Note: the PDK is modified. The flow below ran on IHP SG13G2 with a modified .lib file, in which the cells' delays, pin capacitances and power were randomly rescaled. The results are therefore not those of the original IHP SG13G2. The other PDK files (.lef, .gds, wire RC) are unchanged.

File: src/rtl/lfm_pkg.sv
// Shared types and default sizes for the stepped-LFM chirp sequencer.
package lfm_pkg;

  typedef enum logic [2:0] {
    ST_IDLE = 3'd0,
    ST_LOAD = 3'd1,
    ST_RUN  = 3'd2,
    ST_GAP  = 3'd3,
    ST_PARK = 3'd4
  } state_t;

  localparam int DEF_PINC_W = 32;
  localparam int DEF_CNT_W  = 21;
  localparam int DEF_STEP_W = 16;
  localparam int DEF_GAP_W  = 16;

  // Increment sent to the DDS on completion or abort; zero mutes it (DC).
  localparam logic [DEF_PINC_W-1:0] DEF_PARK_PINC = '0;

endpackage

File: src/rtl/lfm_step_counter.sv
// Nested beat-within-step and step-within-chirp counters.
// The samples/steps inputs are expected to be at least 1; the top guarantees it.
module lfm_step_counter #(
  parameter int CNT_W  = 21,
  parameter int STEP_W = 16
) (
  input  logic              clk,
  input  logic              reset,
  input  logic              clear,
  input  logic              enable,
  input  logic [CNT_W-1:0]  samples,
  input  logic [STEP_W-1:0] steps,
  output logic              step_last,
  output logic              chirp_last
);

  logic [CNT_W-1:0]  beat_cnt;
  logic [STEP_W-1:0] step_cnt;

  // Flags describe the beat currently being presented, not yet counted.
  assign step_last  = (beat_cnt == samples - CNT_W'(1));
  assign chirp_last = step_last && (step_cnt == steps - STEP_W'(1));

  // Advance the beat count; roll into the step count at each step boundary.
  always_ff @(posedge clk or negedge reset) begin
    if (!reset) begin
      beat_cnt <= '0;
      step_cnt <= '0;
    end else if (clear) begin
      beat_cnt <= '0;
      step_cnt <= '0;
    end else if (enable) begin
      if (step_last) begin
        beat_cnt <= '0;
        step_cnt <= chirp_last ? '0 : step_cnt + STEP_W'(1);
      end else begin
        beat_cnt <= beat_cnt + CNT_W'(1);
      end
    end
  end

endmodule

File: src/rtl/lfm_chirp_sequencer.sv
// Drives the DDS phase-increment stream to produce stepped LFM chirps,
// counting DDS output beats to decide when to step, repeat or park.
module lfm_chirp_sequencer
  import lfm_pkg::*;
#(
  parameter int                PINC_W    = DEF_PINC_W,
  parameter int                CNT_W     = DEF_CNT_W,
  parameter int                STEP_W    = DEF_STEP_W,
  parameter int                GAP_W     = DEF_GAP_W,
  parameter logic [PINC_W-1:0] PARK_PINC = '0
) (
  input  logic              clk,
  input  logic              reset,
  input  logic              start,
  input  logic              abort,
  input  logic [PINC_W-1:0] cfg_pinc_start,
  input  logic [PINC_W-1:0] cfg_pinc_step,
  input  logic [CNT_W-1:0]  cfg_samples,
  input  logic [STEP_W-1:0] cfg_steps,
  input  logic [STEP_W-1:0] cfg_repeat,
  input  logic [GAP_W-1:0]  cfg_gap,
  output logic              pinc_tvalid,
  input  logic              pinc_tready,
  output logic [PINC_W-1:0] pinc_tdata,
  input  logic              smp_tvalid,
  input  logic              smp_tready,
  output logic              step_last,
  output logic              chirp_last,
  output logic              busy,
  output logic              done,
  output logic [STEP_W-1:0] chirp_cnt,
  output logic              err_overrun
);

  state_t            state;
  logic [PINC_W-1:0] pinc_start_q;
  logic [PINC_W-1:0] pinc_step_q;
  logic [CNT_W-1:0]  samples_q;
  logic [STEP_W-1:0] steps_q;
  logic [STEP_W-1:0] repeat_q;
  logic [GAP_W-1:0]  gap_q;
  logic [GAP_W-1:0]  gap_cnt;
  logic              aborted;

  logic run_beat;
  logic cnt_step_last;
  logic cnt_chirp_last;
  logic start_ok;
  logic abort_busy;
  logic pinc_pending;
  logic pinc_accept;
  logic more_chirps;

  function automatic logic [STEP_W-1:0] sat_inc(input logic [STEP_W-1:0] v);
    return (&v) ? v : v + STEP_W'(1);
  endfunction

  function automatic logic [CNT_W-1:0] nz_samples(input logic [CNT_W-1:0] v);
    return (v == '0) ? CNT_W'(1) : v;
  endfunction

  function automatic logic [STEP_W-1:0] nz_steps(input logic [STEP_W-1:0] v);
    return (v == '0) ? STEP_W'(1) : v;
  endfunction

  assign run_beat     = smp_tvalid && smp_tready && (state == ST_RUN);
  assign start_ok     = (state == ST_IDLE) && start && !abort;
  assign abort_busy   = (state != ST_IDLE) && abort;
  assign pinc_accept  = pinc_tvalid && pinc_tready;
  assign pinc_pending = pinc_tvalid && !pinc_tready;
  // chirp_cnt is still the pre-increment value when this is consulted.
  assign more_chirps  = (repeat_q == '0) || (chirp_cnt != repeat_q - STEP_W'(1));

  assign step_last  = cnt_step_last && run_beat;
  assign chirp_last = cnt_chirp_last && run_beat;
  assign busy       = (state != ST_IDLE);

  lfm_step_counter #(
    .CNT_W  (CNT_W),
    .STEP_W (STEP_W)
  ) u_step_counter (
    .clk        (clk),
    .reset      (reset),
    .clear      (start_ok || abort_busy),
    .enable     (run_beat),
    .samples    (samples_q),
    .steps      (steps_q),
    .step_last  (cnt_step_last),
    .chirp_last (cnt_chirp_last)
  );

  // Sequencer FSM plus increment handshake; a new increment overwrites a
  // still-pending one rather than stalling, and flags the overrun.
  always_ff @(posedge clk or negedge reset) begin
    if (!reset) begin
      state        <= ST_IDLE;
      pinc_tvalid  <= 1'b0;
      pinc_tdata   <= '0;
      pinc_start_q <= '0;
      pinc_step_q  <= '0;
      samples_q    <= CNT_W'(1);
      steps_q      <= STEP_W'(1);
      repeat_q     <= '0;
      gap_q        <= '0;
      gap_cnt      <= '0;
      chirp_cnt    <= '0;
      err_overrun  <= 1'b0;
      aborted      <= 1'b0;
      done         <= 1'b0;
    end else begin
      done <= 1'b0;
      if (pinc_accept) pinc_tvalid <= 1'b0;

      if (state == ST_IDLE) begin
        if (start_ok) begin
          pinc_start_q <= cfg_pinc_start;
          pinc_step_q  <= cfg_pinc_step;
          samples_q    <= nz_samples(cfg_samples);
          steps_q      <= nz_steps(cfg_steps);
          repeat_q     <= cfg_repeat;
          gap_q        <= cfg_gap;
          chirp_cnt    <= '0;
          err_overrun  <= 1'b0;
          aborted      <= 1'b0;
          pinc_tdata   <= cfg_pinc_start;
          pinc_tvalid  <= 1'b1;
          state        <= ST_LOAD;
        end
      end else if (state == ST_PARK) begin
        if (abort) aborted <= 1'b1;
        if (pinc_accept) begin
          state <= ST_IDLE;
          done  <= !(aborted || abort);
        end
      end else if (abort) begin
        aborted     <= 1'b1;
        pinc_tdata  <= PARK_PINC;
        pinc_tvalid <= 1'b1;
        state       <= ST_PARK;
      end else begin
        case (state)
          ST_LOAD: begin
            if (pinc_accept) state <= ST_RUN;
          end
          ST_RUN: begin
            if (run_beat && cnt_step_last) begin
              if (!cnt_chirp_last) begin
                if (pinc_pending) err_overrun <= 1'b1;
                pinc_tdata  <= pinc_tdata + pinc_step_q;
                pinc_tvalid <= 1'b1;
              end else begin
                chirp_cnt <= sat_inc(chirp_cnt);
                if (more_chirps && (gap_q != '0)) begin
                  gap_cnt <= '0;
                  state   <= ST_GAP;
                end else begin
                  if (pinc_pending) err_overrun <= 1'b1;
                  pinc_tdata  <= more_chirps ? pinc_start_q : PARK_PINC;
                  pinc_tvalid <= 1'b1;
                  state       <= more_chirps ? ST_LOAD : ST_PARK;
                end
              end
            end
          end
          ST_GAP: begin
            if (gap_cnt == gap_q - GAP_W'(1)) begin
              if (pinc_pending) err_overrun <= 1'b1;
              pinc_tdata  <= pinc_start_q;
              pinc_tvalid <= 1'b1;
              state       <= ST_LOAD;
            end else begin
              gap_cnt <= gap_cnt + GAP_W'(1);
            end
          end
          default: state <= ST_IDLE;
        endcase
      end
    end
  end

endmodule

File: config.mk
export PLATFORM = ihp-sg13g2
export DESIGN_NAME = lfm_chirp_sequencer
export DESIGN_NICKNAME = d
export VERILOG_FILES = /design/src/rtl/lfm_pkg.sv /design/src/rtl/lfm_step_counter.sv /design/src/rtl/lfm_chirp_sequencer.sv
export SDC_FILE = /design/constraint.sdc
export NUM_CORES = 1
export LEC_CHECK = 0
export BUFFER_PORTS_ARGS = -buffer_cell sg13g2_buf_2
export CORE_UTILIZATION = 37
export CTS_CLUSTER_DIAMETER = 30
export DETAILED_ROUTE_END_ITERATION = 8
export GPL_TIMING_DRIVEN = 0
export HOLD_SLACK_MARGIN = 0.08
export LIB_FILES = /design/modified/sg13g2_stdcell_typ_1p20V_25C.lib
export PLACE_DENSITY = 0.61
export SETUP_SLACK_MARGIN = 0.2
export SLEW_MARGIN = 5
export SYNTH_ARGS = -nofsm -noshare
export SYNTH_HDL_FRONTEND = slang
export SYNTH_SLANG_ARGS = --single-unit
export TNS_END_PERCENT = 10
File: constraint.sdc
create_clock -name clk -period 2.9 [get_ports clk]
set_input_delay 0.29 -clock clk [delete_from_list [all_inputs] [get_ports clk]]
set_output_delay 0.29 -clock clk [all_outputs]
set_load 0.01 [all_outputs]
File: ihp-sg13g2_excerpts/config.mk
# From ihp-sg13g2/config.mk (excerpt)
# A value set with ?= is a default, which the design's own settings replace.
export DONT_USE_CELLS += \
sg13g2_lgcp_1 \
sg13g2_sighold \
sg13g2_slgcp_1 \
sg13g2_dfrbp_2
export IO_PLACER_V ?= Metal2
export IO_PLACER_H ?= Metal3
export CORE_MARGIN ?= 17.5
export PLACE_DENSITY ?= 0.65
export MIN_ROUTING_LAYER    ?= Metal2
export MAX_ROUTING_LAYER    ?= Metal5
File: ihp-sg13g2_excerpts/tech.lef
# From ihp-sg13g2/lef/sg13g2_tech.lef (excerpt)
LAYER Metal1
  TYPE ROUTING ;
  DIRECTION HORIZONTAL ;
  PITCH 0.42 ;
  WIDTH 0.16 ;
END Metal1
LAYER Metal2
  TYPE ROUTING ;
  DIRECTION VERTICAL ;
  PITCH 0.48 ;
  WIDTH 0.20 ;
END Metal2
LAYER Metal3
  TYPE ROUTING ;
  DIRECTION HORIZONTAL ;
  PITCH 0.42 ;
  WIDTH 0.20 ;
END Metal3
LAYER Metal4
  TYPE ROUTING ;
  DIRECTION VERTICAL ;
  PITCH 0.48 ;
  WIDTH 0.20 ;
END Metal4
LAYER Metal5
  TYPE ROUTING ;
  DIRECTION HORIZONTAL ;
  PITCH 0.42 ;
  WIDTH 0.20 ;
END Metal5
# From ihp-sg13g2/lef/sg13g2_stdcell.lef (excerpt)
SITE CoreSite
  CLASS CORE ;
  SIZE 0.48 BY 3.78 ;
END CoreSite
File: ihp-sg13g2_excerpts/setRC.tcl
# From ihp-sg13g2/setRC.tcl (excerpt)
# kohm/um and pF/um, for estimates until the routed wires are extracted.
set_layer_rc -layer Metal2 -resistance 2.53519E-03 -capacitance 1.69121E-04
set_layer_rc -layer Metal3 -resistance 1.54329E-03 -capacitance 1.82832E-04
set_layer_rc -layer Metal4 -resistance 6.31424E-04 -capacitance 1.66454E-04
set_layer_rc -layer Metal5 -resistance 6.84051E-04 -capacitance 8.57431E-05
set_wire_rc -signal -resistance 2.07259E-03 -capacitance 1.73072E-04
set_wire_rc -clock -resistance 2.48603E-03 -capacitance 1.44812E-04
File: ihp-sg13g2_excerpts/modified/cells.lib
/* modified .lib (not the original values) */
/* Excerpt of the modified library that the flow read. It holds, for a selection of cell families,
   the type with the most instances after synthesis of the first run. Some cells of the worst setup
   path after synthesis of the first run are included. Some of that path's arcs have their delay
   table, with only the index points near the path's slews and loads. Where several tables fit an
   arc's edges, the slowest sets its delay; tables that set no delay on this path are left out.
   Further tables are examples, with their first few index points only. Other cells, attributes and
   tables are omitted. */
/* /design/modified/sg13g2_stdcell_typ_1p20V_25C.lib (modified) */
library (sg13g2_stdcell_typ_1p20V_25C) {
  delay_model : table_lookup;
  capacitive_load_unit (1,pf);
  leakage_power_unit : "1pW";
  time_unit : "1ns";
  voltage_unit : "1V";
  nom_voltage : 1.2;
  power_lut_template (POWER_7x7ds1) {
    variable_1 : input_transition_time;
    variable_2 : total_output_net_capacitance;
  }
  lu_table_template (TIMING_DELAY_7x7ds1) {
    variable_1 : input_net_transition;
    variable_2 : total_output_net_capacitance;
  }
  power_lut_template (passive_POWER_7x1ds1) {
    variable_1 : input_transition_time;
  }
  cell (sg13g2_a21oi_1) {
    area : 9.072;
    cell_leakage_power : 195.756;
    pin (Y) {
      direction : "output";
      function : "!((A1*A2)+B1)";
    }
    pin (A1) {
      direction : "input";
      capacitance : 0.00400851;
    }
    pin (A2) {
      direction : "input";
      capacitance : 0.00405582;
    }
    pin (B1) {
      direction : "input";
      capacitance : 0.00382813;
    }
  }
  cell (sg13g2_a22oi_1) {
    area : 10.8486;
    pin (Y) {
      direction : "output";
      function : "!((A1*A2)+(B1*B2))";
      timing () {
        related_pin : "A1";
        timing_sense : negative_unate;
        timing_type : combinational;
        when : "(A2 * B1)";
        cell_fall (TIMING_DELAY_7x7ds1) {
          index_1 ("0.0186, 0.0966");
          index_2 ("0.001, 0.0234, 0.039");
          values ( \
            "0.0409297, 0.128496, 0.187543", \
            "0.0699993, 0.167172, 0.226602" \
          );
        }
      }
    }
    pin (A1) {
      direction : "input";
      capacitance : 0.0041278;
    }
    pin (A2) {
      direction : "input";
      capacitance : 0.00411727;
    }
    pin (B1) {
      direction : "input";
      capacitance : 0.00404037;
    }
    pin (B2) {
      direction : "input";
      capacitance : 0.00401047;
    }
  }
  cell (sg13g2_and2_1) {
    area : 9.072;
    cell_leakage_power : 211.919;
    pin (X) {
      direction : "output";
      function : "(A*B)";
      timing () {
        related_pin : "A";
        timing_sense : positive_unate;
        timing_type : combinational;
        cell_rise (TIMING_DELAY_7x7ds1) {
          index_1 ("0.0186, 0.0966, 0.174");
          index_2 ("0.001, 0.0234");
          values ( \
            "0.0437563, 0.0891541", \
            "0.0650016, 0.111042", \
            "0.0789433, 0.125529" \
          );
        }
      }
    }
    pin (A) {
      direction : "input";
      capacitance : 0.00241543;
    }
    pin (B) {
      direction : "input";
      capacitance : 0.00240931;
    }
  }
  cell (sg13g2_buf_1) {
    area : 7.2576;
    cell_leakage_power : 184.229;
    pin (X) {
      direction : "output";
      function : "A";
      internal_power () {
        related_pin : "A";
        rise_power (POWER_7x7ds1) {
          index_1 ("0.0186, 0.0966");
          index_2 ("0.001, 0.0234");
          values ( \
            "0.00342865, 0.00367465", \
            "0.00326583, 0.00346747" \
          );
        }
      }
    }
    pin (A) {
      direction : "input";
      capacitance : 0.00226339;
    }
  }
  cell (sg13g2_buf_4) {
    area : 14.5152;
    pin (X) {
      direction : "output";
      function : "A";
      timing () {
        related_pin : "A";
        timing_sense : positive_unate;
        timing_type : combinational;
        cell_rise (TIMING_DELAY_7x7ds1) {
          index_1 ("0.0186, 0.0966, 0.174");
          index_2 ("0.001, 0.0936");
          values ( \
            "0.0524384, 0.108389", \
            "0.0832959, 0.140122", \
            "0.105131, 0.163787" \
          );
        }
      }
    }
    pin (A) {
      direction : "input";
      capacitance : 0.00370215;
    }
  }
  cell (sg13g2_dfrbpq_1) {
    area : 48.9888;
    cell_leakage_power : 995.506;
    pin (Q) {
      direction : "output";
      function : "IQ";
      timing () {
        related_pin : "CLK";
        timing_sense : non_unate;
        timing_type : rising_edge;
        cell_rise (TIMING_DELAY_7x7ds1) {
          index_1 ("0.0186, 0.0966");
          index_2 ("0.001, 0.0234, 0.039");
          values ( \
            "0.103166, 0.146227, 0.174816", \
            "0.127963, 0.171403, 0.200068" \
          );
        }
      }
    }
    pin (CLK) {
      direction : "input";
      capacitance : 0.00357289;
      internal_power () {
        rise_power (passive_POWER_7x1ds1) {
          index_1 ("0.0186, 0.0966, 0.174");
          values ( \
            "0.00839557, 0.00810198, 0.00812204" \
          );
        }
      }
    }
    pin (D) {
      direction : "input";
      capacitance : 0.00183131;
    }
    pin (RESET_B) {
      direction : "input";
      capacitance : 0.00656179;
    }
    ff (IQ,IQN) {
      clear : "RESET_B'";
      clocked_on : "CLK";
      next_state : "D";
    }
  }
  cell (sg13g2_inv_1) {
    area : 5.4432;
    cell_leakage_power : 76.8639;
    pin (Y) {
      direction : "output";
      function : "!(A)";
      timing () {
        related_pin : "A";
        timing_sense : negative_unate;
        timing_type : combinational;
        cell_rise (TIMING_DELAY_7x7ds1) {
          index_1 ("0.0186, 0.0966, 0.174");
          index_2 ("0.001, 0.0234");
          values ( \
            "0.0117219, 0.0483912", \
            "0.022705, 0.072606", \
            "0.0281918, 0.0917871" \
          );
        }
      }
    }
    pin (A) {
      direction : "input";
      capacitance : 0.0026954;
    }
  }
  cell (sg13g2_mux2_1) {
    area : 18.144;
    cell_leakage_power : 384.289;
    pin (X) {
      direction : "output";
      function : "(!S*A0)+(S*A1)";
      timing () {
        related_pin : "A0";
        timing_sense : positive_unate;
        timing_type : combinational;
        cell_rise (TIMING_DELAY_7x7ds1) {
          index_1 ("0.0186, 0.0966, 0.174");
          index_2 ("0.001, 0.0234, 0.039");
          values ( \
            "0.0451022, 0.0854183, 0.11076", \
            "0.0653764, 0.105882, 0.131279", \
            "0.0791729, 0.120189, 0.145667" \
          );
        }
      }
      internal_power () {
        related_pin : "S";
        rise_power (POWER_7x7ds1) {
          index_1 ("0.0186, 0.0966, 0.174");
          index_2 ("0.001, 0.0234");
          values ( \
            "0.00717065, 0.00747132", \
            "0.00709849, 0.00738392", \
            "0.00707384, 0.00730334" \
          );
        }
      }
    }
    pin (A0) {
      direction : "input";
      capacitance : 0.00278055;
    }
    pin (A1) {
      direction : "input";
      capacitance : 0.00288461;
    }
    pin (S) {
      direction : "input";
      capacitance : 0.00505031;
    }
  }
  cell (sg13g2_nand2_1) {
    area : 7.2576;
    cell_leakage_power : 131.618;
    pin (Y) {
      direction : "output";
      function : "!(A*B)";
    }
    pin (A) {
      direction : "input";
      capacitance : 0.00395372;
    }
    pin (B) {
      direction : "input";
      capacitance : 0.00408002;
    }
  }
  cell (sg13g2_nand4_1) {
    area : 10.8864;
    pin (Y) {
      direction : "output";
      function : "!(A*B*C*D)";
      timing () {
        related_pin : "C";
        timing_sense : negative_unate;
        timing_type : combinational;
        cell_fall (TIMING_DELAY_7x7ds1) {
          index_1 ("0.0186, 0.0966");
          index_2 ("0.001, 0.0234, 0.039");
          values ( \
            "0.0475138, 0.154268, 0.227773", \
            "0.062904, 0.172261, 0.246016" \
          );
        }
      }
    }
    pin (A) {
      direction : "input";
      capacitance : 0.00393331;
    }
    pin (B) {
      direction : "input";
      capacitance : 0.00412417;
    }
    pin (C) {
      direction : "input";
      capacitance : 0.00414983;
    }
    pin (D) {
      direction : "input";
      capacitance : 0.0041091;
    }
  }
  cell (sg13g2_nor2_1) {
    area : 7.2576;
    cell_leakage_power : 101.996;
    pin (Y) {
      direction : "output";
      function : "!(A+B)";
    }
    pin (A) {
      direction : "input";
      capacitance : 0.00380085;
    }
    pin (B) {
      direction : "input";
      capacitance : 0.00364882;
    }
  }
  cell (sg13g2_nor3_1) {
    area : 9.072;
    pin (Y) {
      direction : "output";
      function : "!(A+B+C)";
      timing () {
        related_pin : "C";
        timing_sense : negative_unate;
        timing_type : combinational;
        cell_rise (TIMING_DELAY_7x7ds1) {
          index_1 ("0.0186, 0.0966, 0.174");
          index_2 ("0.001, 0.0234");
          values ( \
            "0.0533209, 0.248226", \
            "0.0775302, 0.27676", \
            "0.0935058, 0.306178" \
          );
        }
      }
    }
    pin (A) {
      direction : "input";
      capacitance : 0.00376372;
    }
    pin (B) {
      direction : "input";
      capacitance : 0.00377783;
    }
    pin (C) {
      direction : "input";
      capacitance : 0.00362345;
    }
  }
  cell (sg13g2_o21ai_1) {
    area : 9.072;
    cell_leakage_power : 140.57;
    pin (Y) {
      direction : "output";
      function : "!((A1+A2)*B1)";
      timing () {
        related_pin : "A1";
        timing_sense : negative_unate;
        timing_type : combinational;
        cell_rise (TIMING_DELAY_7x7ds1) {
          index_1 ("0.0186, 0.0966");
          index_2 ("0.001, 0.0234");
          values ( \
            "0.070852, 0.237045", \
            "0.101069, 0.271394" \
          );
        }
      }
    }
    pin (A1) {
      direction : "input";
      capacitance : 0.00448416;
    }
    pin (A2) {
      direction : "input";
      capacitance : 0.004443;
    }
    pin (B1) {
      direction : "input";
      capacitance : 0.00426881;
    }
  }
  cell (sg13g2_or2_1) {
    area : 9.072;
    cell_leakage_power : 165.449;
    pin (X) {
      direction : "output";
      function : "(A+B)";
      timing () {
        related_pin : "A";
        timing_sense : positive_unate;
        timing_type : combinational;
        cell_fall (TIMING_DELAY_7x7ds1) {
          index_1 ("0.0186, 0.0966");
          index_2 ("0.001, 0.0234");
          values ( \
            "0.0658371, 0.111737", \
            "0.0866825, 0.133166" \
          );
        }
      }
    }
    pin (A) {
      direction : "input";
      capacitance : 0.00325875;
    }
    pin (B) {
      direction : "input";
      capacitance : 0.0030322;
    }
  }
  cell (sg13g2_xnor2_1) {
    area : 14.5152;
    cell_leakage_power : 383.691;
    pin (Y) {
      direction : "output";
      function : "!(A^B)";
      timing () {
        related_pin : "B";
        timing_sense : positive_unate;
        timing_type : combinational;
        when : "A";
        cell_rise (TIMING_DELAY_7x7ds1) {
          index_1 ("0.0186, 0.0966, 0.174");
          index_2 ("0.001, 0.0234");
          values ( \
            "0.0401624, 0.0795886", \
            "0.0591953, 0.0995106", \
            "0.0717906, 0.112633" \
          );
        }
      }
    }
    pin (A) {
      direction : "input";
      capacitance : 0.00697102;
    }
    pin (B) {
      direction : "input";
      capacitance : 0.0063095;
    }
  }
}
The following results are with the modified .lib, not the original.
Word-level counts from Yosys, hierarchy flattened
Cells that the tools add are included.
{"block": "op_classes", "n_eq_ne": 27, "reduce_logical": 41, "muxes": 69, "bitwise_logic": 3, "n_addsub": 9}
{"cell": "32-bit 2-to-1 mux", "count": 9}
{"cell": "16-bit 2-to-1 mux", "count": 17}
{"cell": "21-bit 2-to-1 mux", "count": 4}
{"cell": "32-bit case mux with 2 select lines", "count": 1}
{"cell": "16-bit by 1-bit adder with 16-bit output (second input constant)", "count": 3}
{"cell": "16-bit by 1-bit subtractor with 16-bit output (second input constant)", "count": 3}
{"cell": "3-bit 2-to-1 mux", "count": 11}
{"cell": "32-bit adder", "count": 1}
{"cell": "16-bit == test", "count": 2}
{"cell": "16-bit logical NOT", "count": 2}
{"cell": "16-bit case mux with 2 select lines", "count": 1}
{"cell": "1-bit 2-to-1 mux", "count": 23}
{"cell": "21-bit by 1-bit adder with 21-bit output (second input constant)", "count": 1}
{"cell": "21-bit == test", "count": 1}
{"cell": "21-bit logical NOT", "count": 1}
{"cell": "21-bit by 1-bit subtractor with 21-bit output (second input constant)", "count": 1}
{"cell": "16-bit != test", "count": 1}
{"cell": "16-bit AND reduction", "count": 1}
{"cell": "16-bit nonzero test", "count": 1}
{"cell": "7-bit AND reduction", "count": 2}
{"cell": "2-bit nonzero test", "count": 7}
{"cell": "2-bit != test (second input constant)", "count": 6}
{"cell": "4-bit != test (second input constant)", "count": 3}
{"cell": "6-bit AND reduction", "count": 2}
{"cell": "20 further kinds", "count": 45}
{"block": "word_totals", "regBits": 241, "out_inout_bits": 54, "input_bits": 140, "wordCells": 165}

Depth between registers and ports, before layout
Gate-level depths: netlist of the first run.
{"block": "logic_depth", "word_depth": 11, "ltp_mapped": 18, "mapped_depth_nobuf": 13}

Modules after synthesis
A second synthesis of the first run with hierarchy kept.
{"block": "unflattened", "cells_unflattened": 1778, "area_unflattened_um2": 27961.7}
{"module": "lfm_chirp_sequencer", "n_inst": 1, "area_per_inst_um2": 21423.0, "seq_area_each_um2": 9993.7, "cells_per_inst": 1285}
{"module": "lfm_step_counter", "n_inst": 1, "area_per_inst_um2": 6538.6, "seq_area_each_um2": 1812.6, "cells_per_inst": 493}

Worst setup path after synthesis of the first run
No wires, ideal clock.
{"block": "synth_path", "path_kind": "reg-to-reg", "start": "register samples_q[0]", "end": "register gap_cnt[13]", "synth_period_minus_slack_ns": 1.807, "setup_ns": 0.079, "n_path_buf": 5, "t_arrival_ns": 1.728, "path_stages_with_launch": 19, "required_ns": 2.821, "slack_ns": 1.093, "path_cell_list": "dfrbpq_1 > buf_4 > nor2b_1 > nand4_1 > buf_2 > nor4_2 > xnor2_1 > nor3_1 > nand4_1 > or4_1 > buf_4 > inv_1 > a22oi_1 > or2_1 > buf_4 > buf_4 > nor4_1 > xnor2_1 > nor2_1"}
{"block": "synth_via", "elab_chain_cells": 5, "elab_cells_between_ends": 7, "classes_between": "add/sub (1); eq/ne (3); reduce/logical (3)"}
{"item": "from (decl)", "line_no": "lfm_chirp_sequencer.sv:38", "source": "logic [CNT_W-1:0] samples_q;"}
{"item": "from (signal assigned)", "line_no": "lfm_chirp_sequencer.sv:118", "source": "samples_q <= nz_samples(cfg_samples);"}
{"item": "21-bit by 1-bit subtractor with 21-bit output", "line_no": "lfm_step_counter.sv:21", "source": "assign step_last = (beat_cnt == samples - CNT_W'(1));"}
{"item": "21-bit == test", "line_no": "lfm_step_counter.sv:21"}
{"item": "1-bit logical AND"}
{"item": "net step_last", "line_no": "lfm_chirp_sequencer.sv:27", "source": "output logic step_last,"}
{"item": "2-bit != test (no source line)"}
{"item": "8-bit AND reduction (no source line)"}
{"item": "to (signal assigned)", "line_no": "lfm_chirp_sequencer.sv:172", "source": "gap_cnt <= gap_cnt + GAP_W'(1);"}
{"item": "to (decl)", "line_no": "lfm_chirp_sequencer.sv:42", "source": "logic [GAP_W-1:0] gap_cnt;"}
The timed path passes the listed nets, and every way through them passes these cells.
A chain may end at the register's enable or synchronous reset.

Worst setup path in the final report of the first run
{"block": "layout_path", "start": "register gap_q[1]", "end": "register pinc_tdata[29]"}
{"block": "layout_via", "elab_chain_cells": 4, "elab_cells_between_ends": 7, "classes_between": "add/sub (1); eq/ne (3); reduce/logical (3)"}
{"item": "from (decl)", "line_no": "lfm_chirp_sequencer.sv:41", "source": "logic [GAP_W-1:0] gap_q;"}
{"item": "from (signal assigned)", "line_no": "lfm_chirp_sequencer.sv:121", "source": "gap_q <= cfg_gap;"}
{"item": "16-bit by 1-bit subtractor with 16-bit output / 16-bit nonzero test (equally long branches)", "line_no": "lfm_chirp_sequencer.sv:166, lfm_chirp_sequencer.sv:153"}
{"item": "16-bit == test / 1-bit logical AND (equally long branches)", "line_no": "lfm_chirp_sequencer.sv:166, lfm_chirp_sequencer.sv:153"}
{"item": "4-bit != test (no source line) / 5-bit != test (equally long branches)"}
{"item": "6-bit AND reduction (no source line) *"}
{"item": "to (signal assigned)", "line_no": "lfm_chirp_sequencer.sv:149", "source": "pinc_tdata <= pinc_tdata + pinc_step_q;"}
{"item": "to (signal assigned)", "line_no": "lfm_chirp_sequencer.sv:158", "source": "pinc_tdata <= more_chirps ? pinc_start_q : PARK_PINC;"}
{"item": "to (signal assigned)", "line_no": "lfm_chirp_sequencer.sv:168", "source": "pinc_tdata <= pinc_start_q;"}
{"item": "to (decl)", "line_no": "lfm_chirp_sequencer.sv:24", "source": "output logic [PINC_W-1:0] pinc_tdata,"}
Every way passes the cells marked *; elsewhere a longest branch is shown, timed or not.

Cells and area after synthesis of the first run, for the excerpt's cell types
{"cell": "dfrbpq_1", "count": 241, "total_area_um2": 11806.3}
{"cell": "buf_1", "count": 185, "total_area_um2": 1342.7}
{"cell": "nor2_1", "count": 149, "total_area_um2": 1081.4}
{"cell": "mux2_1", "count": 138, "total_area_um2": 2503.9}
{"cell": "o21ai_1", "count": 130, "total_area_um2": 1179.4}
{"cell": "nand2_1", "count": 121, "total_area_um2": 878.2}
{"cell": "a21oi_1", "count": 92, "total_area_um2": 834.6}
{"cell": "xnor2_1", "count": 85, "total_area_um2": 1233.8}
{"cell": "inv_1", "count": 50, "total_area_um2": 272.2}
{"cell": "a22oi_1", "count": 44, "total_area_um2": 477.3}
{"cell": "nor3_1", "count": 37, "total_area_um2": 335.7}
{"cell": "buf_4", "count": 32, "total_area_um2": 464.5}
{"cell": "nand4_1", "count": 28, "total_area_um2": 304.8}
{"cell": "and2_1", "count": 25, "total_area_um2": 226.8}
{"cell": "or2_1", "count": 18, "total_area_um2": 163.3}
{"cell": "other types (27)", "count": 398, "total_area_um2": 4962.4}
{"cell": "total", "count": 1773, "total_area_um2": 28067.1}

Worst setup path after synthesis of the first run, arc by arc
No wires, ideal clock.
{"block": "synth_path_start", "path_kind": "reg-to-reg", "launch_clk_at_ns": 0.0000}
{"cell": "dfrbpq_1", "arc": "CLK->Q", "edges": "rise->rise", "in_slew_ns": 0.0000, "output_load_pF": 0.0039, "cell_delay_ns": 0.1027}
{"cell": "buf_4", "arc": "A->X", "edges": "rise->rise", "in_slew_ns": 0.0186, "output_load_pF": 0.0187, "cell_delay_ns": 0.0631}
{"cell": "nor2b_1", "arc": "B_N->Y", "edges": "rise->rise", "in_slew_ns": 0.0266, "output_load_pF": 0.0128, "cell_delay_ns": 0.1400}
{"cell": "nand4_1", "arc": "A->Y", "edges": "rise->fall", "in_slew_ns": 0.1215, "output_load_pF": 0.0026, "cell_delay_ns": 0.0616}
{"cell": "buf_2", "arc": "A->X", "edges": "fall->fall", "in_slew_ns": 0.0495, "output_load_pF": 0.0218, "cell_delay_ns": 0.0766}
{"cell": "nor4_2", "arc": "C->Y", "edges": "fall->rise", "in_slew_ns": 0.0344, "output_load_pF": 0.0153, "cell_delay_ns": 0.1770}
{"cell": "xnor2_1", "arc": "A->Y", "edges": "rise->fall", "in_slew_ns": 0.1849, "output_load_pF": 0.0035, "cell_delay_ns": 0.0656}
{"cell": "nor3_1", "arc": "C->Y", "edges": "fall->rise", "in_slew_ns": 0.0340, "output_load_pF": 0.0043, "cell_delay_ns": 0.0870}
{"cell": "nand4_1", "arc": "C->Y", "edges": "rise->fall", "in_slew_ns": 0.0925, "output_load_pF": 0.0174, "cell_delay_ns": 0.1420}
{"cell": "or4_1", "arc": "C->X", "edges": "fall->fall", "in_slew_ns": 0.1345, "output_load_pF": 0.0036, "cell_delay_ns": 0.1507}
{"cell": "buf_4", "arc": "A->X", "edges": "fall->fall", "in_slew_ns": 0.0317, "output_load_pF": 0.0271, "cell_delay_ns": 0.0643}
{"cell": "inv_1", "arc": "A->Y", "edges": "fall->rise", "in_slew_ns": 0.0264, "output_load_pF": 0.0183, "cell_delay_ns": 0.0422}
{"cell": "a22oi_1", "arc": "A1->Y", "edges": "rise->fall", "in_slew_ns": 0.0467, "output_load_pF": 0.0033, "cell_delay_ns": 0.0606}
{"cell": "or2_1", "arc": "A->X", "edges": "fall->fall", "in_slew_ns": 0.0628, "output_load_pF": 0.0036, "cell_delay_ns": 0.0829}
{"cell": "buf_4", "arc": "A->X", "edges": "fall->fall", "in_slew_ns": 0.0213, "output_load_pF": 0.0206, "cell_delay_ns": 0.0572}
{"cell": "buf_4", "arc": "A->X", "edges": "fall->fall", "in_slew_ns": 0.0228, "output_load_pF": 0.0414, "cell_delay_ns": 0.0684}
{"cell": "nor4_1", "arc": "A->Y", "edges": "fall->rise", "in_slew_ns": 0.0340, "output_load_pF": 0.0063, "cell_delay_ns": 0.1789}
{"cell": "xnor2_1", "arc": "B->Y", "edges": "rise->rise", "in_slew_ns": 0.1664, "output_load_pF": 0.0037, "cell_delay_ns": 0.0756}
{"cell": "nor2_1", "arc": "B->Y", "edges": "rise->fall", "in_slew_ns": 0.0504, "output_load_pF": 0.0018, "cell_delay_ns": 0.0319}
{"block": "synth_path_end", "t_arrival_ns": 1.7284, "required_ns": 2.8210, "slack_ns": 1.0926}

The following results are with the modified .lib, not the original.
==> results of run 1 <==
-- power by group through the flow --
stage          Sequential [mW]  Combinational, mW  Clock [mW]
6_report                  5.10               6.07        5.99
5_1_grt                   5.19               6.71        6.20
4_1_cts                   5.11               6.04        6.01
3_5_place_dp              5.11               5.98           0
3_3_place_gp              5.13               5.73           0
2_1_floorplan             5.02               4.42           0
-- layer usage --
layer / share of wire [%] / vias up / track usage (%)
Metal2: 53 / 6337 / 22.85
Metal5: 0.064 / - / 0
Metal3: 44 / 310 / 15.15
Metal1: - / 7102 / -
Metal4: 3.1 / 8 / 0.3771
-- what timing repair did --
item,4_1_cts,5_1_grt
gates resized for setup,1,6
pin swaps,1,1
cloned,0,0
hold buffers,1,17
endpoints found under the hold margin,1,17
endpoints found under the setup margin,16,26
setup buffers,2,2
-- cells in the final DEF (no fill, tap or decap), types with 28 or more instances in the layout --
master / instances
o21ai_1: 130
buf_8: 36
buf_4: 65
nand2b_1: 33
inv_1: 50
a22oi_1: 44
buf_16: 115
a21o_1: 28
xnor2_1: 85
a21oi_1: 92
nor4_1: 32
nand2_1: 121
nand4_1: 28
nor2_1: 149
dfrbpq_1: 241
nor3_1: 37
mux2_1: 138
nand3_1: 60
buf_1: 277
xor2_1: 64
buf_2: 223
-- worst max-delay path: cells and delay by family (launching register included) --
kind            cells  cell delay, ns
compound gates      3            0.49
buf+inv             6            0.62
xor+xnor            1            0.07
simple gates        7            1.14
flops               1            0.11
-- flip-flops by register name, indices dropped and copies added, names as in the netlist --
| name | flops |
|---|---|
| pinc_step_q | 32 |
| pinc_start_q | 32 |
| gap_q | 16 |
| aborted | 1 |
| samples_q | 21 |
| err_overrun | 1 |
| u_step_counter.step_cnt | 16 |
| steps_q | 16 |
| pinc_tdata | 32 |
| u_step_counter.beat_cnt | 21 |
| pinc_tvalid | 1 |
| done | 1 |
| state | 3 |
| gap_cnt | 16 |
| chirp_cnt | 16 |
| repeat_q | 16 |
-- kinds of logic after synthesis --
logic type,synth area share [%]
and+or+nand+nor,19.79
xor gates and xnor gates,7.706
AOI/OAI and AO/OA,11.54
DFF,42.06
buffers and inverters,9.904
muxes,8.992
-- layout make-up --
class | count | area [um2] | share of cell area, %
Sequential cell | 241 | 11810 | 31.91
Clock inverter | 5 | 54.43 | 0.1471
Buffer | 259 | 2486 | 6.719
Clock buffer | 167 | 6087 | 16.45
Multi-Input combinational cell | 1220 | 13500 | 36.50
Inverter | 53 | 293.9 | 0.7945
Timing Repair Buffer | 308 | 2763 | 7.469
-- worst min path at each step --
stage	start	endpoint	cells after the start
after floorplan	aborted	done	1
after global placement	aborted	done	1
after detailed placement	aborted	done	1
after CTS	cfg_repeat[6]	repeat_q[6]	2
after global routing	cfg_repeat[3]	repeat_q[3]	2
final	cfg_pinc_step[15]	pinc_step_q[15]	2
-- stage by stage --
stage	setup slack (ns)	std cells	area [um2]
global route	0.1962	2253	37000
CTS	0.2613	2234	36680
finish	0.3599	2253	37000
global placement	-0.3048	1964	29800
floorplan	1.093	1773	28070
detailed placement	0.08078	2059	30490
==> impl_metrics.tcl, run 1 <==
set metrics [dict create \
    yosys-top-cells-count "241 x dfrbpq_1, 185 x buf_1, 149 x nor2_1" \
    violations "fanout limit" \
    antenna_left 0 \
    maxSlewHeadroom_pct 83.23 \
    wl_metal2_um 36920 \
    cts_tree "built" \
    die_area_um2 96370 \
    wl_um 70140 \
    max-vdd-ir-drop_mv 8.906 \
    fill_cells 4239 \
    core_area_um2 74850 \
    synth_flop_cell "dfrbpq_1" \
    period_minus_slack_ns 2.540 \
    dr_wl_metal4_um 2194 \
    p_per_area_nw_per_um2 463.9 \
    finalCritPeriodShare_pct 87.59 \
    start_util_pct 37.50 \
    arrival_ns 2.74 \
    numCtsBuffers 104 \
    finalPower_mw 17.16 \
    synth_seq_cells 241 \
    p_int_mw 10.74 \
    leakage_nw 3905 \
    die_w_um 310.4 \
    rsz0062_at_grt "false" \
    status "complete, but fails checks" \
    firstDrtPassIters 5 \
    numPortBuffers 191 \
    crit_path_start_kind "flop" \
    post-synth-top-count-cell "dfrbpq_1" \
    place.gp.congestion 0.5384 \
    hold_violations 0 \
    crit_fanout 8 \
    postSynthCellCount 1773 \
    clockBufferDepth 3 \
    clkTransAtPathRegs_ns 0.01 \
    slowest_delay_ns 0.30 \
    antenna_found_initial 0 \
    clock_sinks 241 \
    path_cells "buf_4, nor4_2, nand4_1, buf_4, nor3_2, nor2b_2, nor2b_2, xnor2_1, nand4_1, o21ai_1, o21ai_1, nand2_2, buf_8, buf_2, buf_8, buf_1, a21o_1" \
    clock_latency_ns 0.29 \
    worstSetupEndpoint "pinc_tdata[29]" \
    critical_path_required_ns 3.10 \
    htree_num_levels 4 \
    maxCapViolCount 0 \
    max_freq_mhz 393.7 \
    setup_viol 0 \
    drv_fanout 1 \
    clockPowerShare_pct 34.9 \
    vias 13757 \
    hpwl_um 54950 \
    setup-tns-final_ns 0 \
    synthesis.nets 1913 \
    yosysTopAreaCell "dfrbpq_1" \
    rows 72 \
    fp.dieH_um 310.4 \
    syn-cell-area_um2 28070 \
    report.final.slew_viol_count 0 \
    timing.rr.end "pinc_tdata[29]" \
    synth_seq_area_share_pct 42.06 \
    synth_area_per_cell_um2 15.83 \
    antenna_cells 0 \
    drcViolationCount 0 \
    synth_area_leaders "dfrbpq_1 42%, mux2_1 8.9%, buf_1 4.8%" \
    io_pins 194 \
    grt_pass1_vias 14026 \
    syn_to_final_growth_pct 31.80 \
    r2r_start "gap_q[1]" \
    synth_top_area_share_pct 42.06 \
    power_frac_seq_pct 29.7 \
    worstMarginPinSlew_ns 0.4204 \
    wl_metal3_um 30980 \
    final_core_util_pct 49.42 \
    final.setup_skew_ns 0.007528 \
    startpoint "gap_q[1]" \
    end_kind "flop" \
    tap-cell-count 0 \
    drtIter0Drc 656 \
    worst-r2r-setup-slack_ns 0.36 \
    yosysWarnings 1 \
    worstHoldPathType "input pin to flop" \
    power.share.combinational_pct 35.4 \
    r2r.worst_path.cells 17 \
    timing.hold.ws_ns 0.1257 \
    criticalPathCategory "flop to flop" \
    switching_power_mw 6.419 \
    wl_per_cell_um 31.13 \
    slowest_stage "nor4_2" \
    detail_route.vias_per_cell 6.106 \
    drive_above_1_share_pct 21.08 \
    grt_max_degree 17 \
    track_usage_pct 9.400 \
    nets 2327 \
    gr-total-overflow 0 \
    grt_pass1_wl_um 104200 \
    synthDistinctLibCells 42 \
    cts_root_buffer "buf_8" \
    p_sw_share_pct 37.40 \
]
Power figures use the tool's default switching activity.
==> run 2: changes to the inputs <==
- CORE_UTILIZATION: 37 -> 35
- PLACE_DENSITY: 0.61 -> 0.59
The following results are with the modified .lib, not the original.
==> impl_metrics.tcl, run 2 (synthesis results as in run 1) <==
set metrics [dict create \
    report.final.slew_viol_count 0 \
    worstSetupEndpoint "pinc_tdata[21]" \
    violations "fanout limit" \
    arrival_ns 2.67 \
    clkTransAtPathRegs_ns 0.01 \
    period_minus_slack_ns 2.538 \
    start_util_pct 35.49 \
    wl_per_cell_um 31.93 \
    vias 13658 \
    worstHoldPathType "flop to flop" \
    slowest_stage "buf_1" \
    place.gp.congestion 0.5190 \
    grt_pass1_wl_um 105100 \
    cpMostUsedCell "buf_1" \
    antenna_found_initial 0 \
    top_regs "pinc_start_q: 32 flops, pinc_step_q: 32 flops, pinc_tdata: 32 flops" \
    layout_common_cells "281 x buf_1, 241 x dfrbpq_1, 222 x buf_2" \
    final_critical_path_setup_slack_ns 0.3619 \
    setup-tns-final_ns 0 \
    drive_above_1_share_pct 20.29 \
    fp.dieH_um 318.2 \
    slowest_delay_ns 0.23 \
    leakage_nw 4310 \
    worstMarginPinSlew_ns 0.4296 \
    cts_root_buffer "buf_16" \
    clock_latency_ns 0.23 \
    maxSlewHeadroom_pct 82.86 \
    max-vdd-ir-drop_mv 8.017 \
    clockBufferDepth 3 \
    hpwl_um 55660 \
    end_kind "flop" \
    crit_fanout 8 \
    post-place-ws_ns 0.1292 \
    clock_sinks 241 \
    finalCritPeriodShare_pct 87.52 \
    drv_fanout 1 \
    grt_pass1_vias 14027 \
    setup_viol 0 \
    rows 74 \
    final.setup_skew_ns 0.008132 \
    path_cells "nor2b_2, nand4_1, nor2_1, xor2_1, a221oi_1, or4_1, nor4_2, buf_2, buf_1, nor2_1, buf_2, buf_4, buf_1, buf_4, buf_1, nand3_1, a21o_1, a22oi_1" \
    fill_cells 4671 \
    syn_to_final_growth_pct 27.80 \
    crit_path_start_kind "flop" \
    grt_max_degree 17 \
    wl_um 70660 \
    cts_tree "built" \
    die_area_um2 101200 \
    firstDrtPassIters 5 \
    io_pins 194 \
    p_per_area_nw_per_um2 459.3 \
    drcViolationCount 0 \
    antenna_left 0 \
    startpoint "steps_q[0]" \
    core_area_um2 79080 \
    hold_violations 0 \
    worst-r2r-setup-slack_ns 0.36 \
    critical_path_required_ns 3.03 \
    htree_num_levels 4 \
    numPortBuffers 191 \
    drtIter0Drc 615 \
    status "complete, but fails checks" \
    antenna_cells 0 \
    detail_route.vias_per_cell 6.172 \
    maxCapViolCount 0 \
    nets 2303 \
    tap-cell-count 0 \
    track_usage_pct 9.066 \
    numCtsBuffers 95 \
    timing.rr.end "pinc_tdata[21]" \
    max_freq_mhz 394.0 \
    r2r.worst_path.cells 18 \
    die_w_um 318.2 \
    rsz0062_at_grt "true" \
    criticalPathCategory "flop to flop" \
    mostFrequentLayoutCell "buf_1" \
    gr-total-overflow 0 \
    r2r_start "steps_q[0]" \
]
## run 2: report_power, final
| part | total (mW) | switching (mW) | internal (mW) |
|---|---|---|---|
| Sequential | 5.10 | 0.423 | 4.67 |
| Combinational | 6.11 | 3.99 | 2.12 |
| Clock | 5.27 | 1.87 | 3.40 |
## run 2: worst min-delay path by stage
stage | start | endpoint | slack, ns | cells past startpoint
after floorplan | aborted | done | 0.17 | 1
after global placement | aborted | done | 0.18 | 1
after detailed placement | aborted | done | 0.18 | 1
after CTS | cfg_pinc_step[6] | pinc_step_q[6] | 0.13 | 2
after global routing | cfg_repeat[3] | repeat_q[3] | 0.13 | 2
final | aborted | done | 0.18 | 1
## run 2: final cells by class
cell class / count / area, um2 / share of cell area [%]
timing repair buffer: 293 / 2489 / 6.939
clock buffer: 138 / 5195 / 14.48
sequential: 241 / 11810 / 32.91
buffer: 259 / 2486 / 6.929
inverter: 53 / 293.9 / 0.8194
multi-input combinational: 1220 / 13500 / 37.65
clock inverter: 9 / 97.98 / 0.2731
## run 2: routing by layer
| layer | GRT usage (%) | routed length, um | vias to the layer above |
|---|---|---|---|
| Metal5 | 0 | 36 | - |
| Metal4 | 0.2357 | 2081 | 6 |
| Metal3 | 14.40 | 31310 | 298 |
| Metal2 | 22.42 | 37230 | 6329 |
| Metal1 | - | - | 7025 |
## run 2: stage by stage
step	power (mW)	instance area, um2	hold WS (ns)	util [%]	cells
floorplan	9.440	28070	0.1658	-	1773
finish	16.48	35870	0.1810	45.36	2213
global route	17.43	35870	0.1301	45.36	2213
global placement	10.90	29800	0.1802	37.68	1964
detailed placement	11.15	30490	0.1783	38.56	2059
CTS	16.50	35810	0.1334	45.28	2208
## run 2: repair_timing
item / 4_1_cts / 5_1_grt
setup buffers: 2 / 5
pin swaps: 1 / 3
gates resized for setup: 1 / 4
hold buffers: 0 / 0
endpoints found under the setup margin: 20 / 24
## run 2: critical path: cells and delay by family (launching register included)
| family | cells | cell delay, ns |
|---|---|---|
| simple gates | 7 | 0.94 |
| xor+xnor | 1 | 0.07 |
| buf+inv | 7 | 0.88 |
| flops | 1 | 0.13 |
| compound gates | 3 | 0.40 |
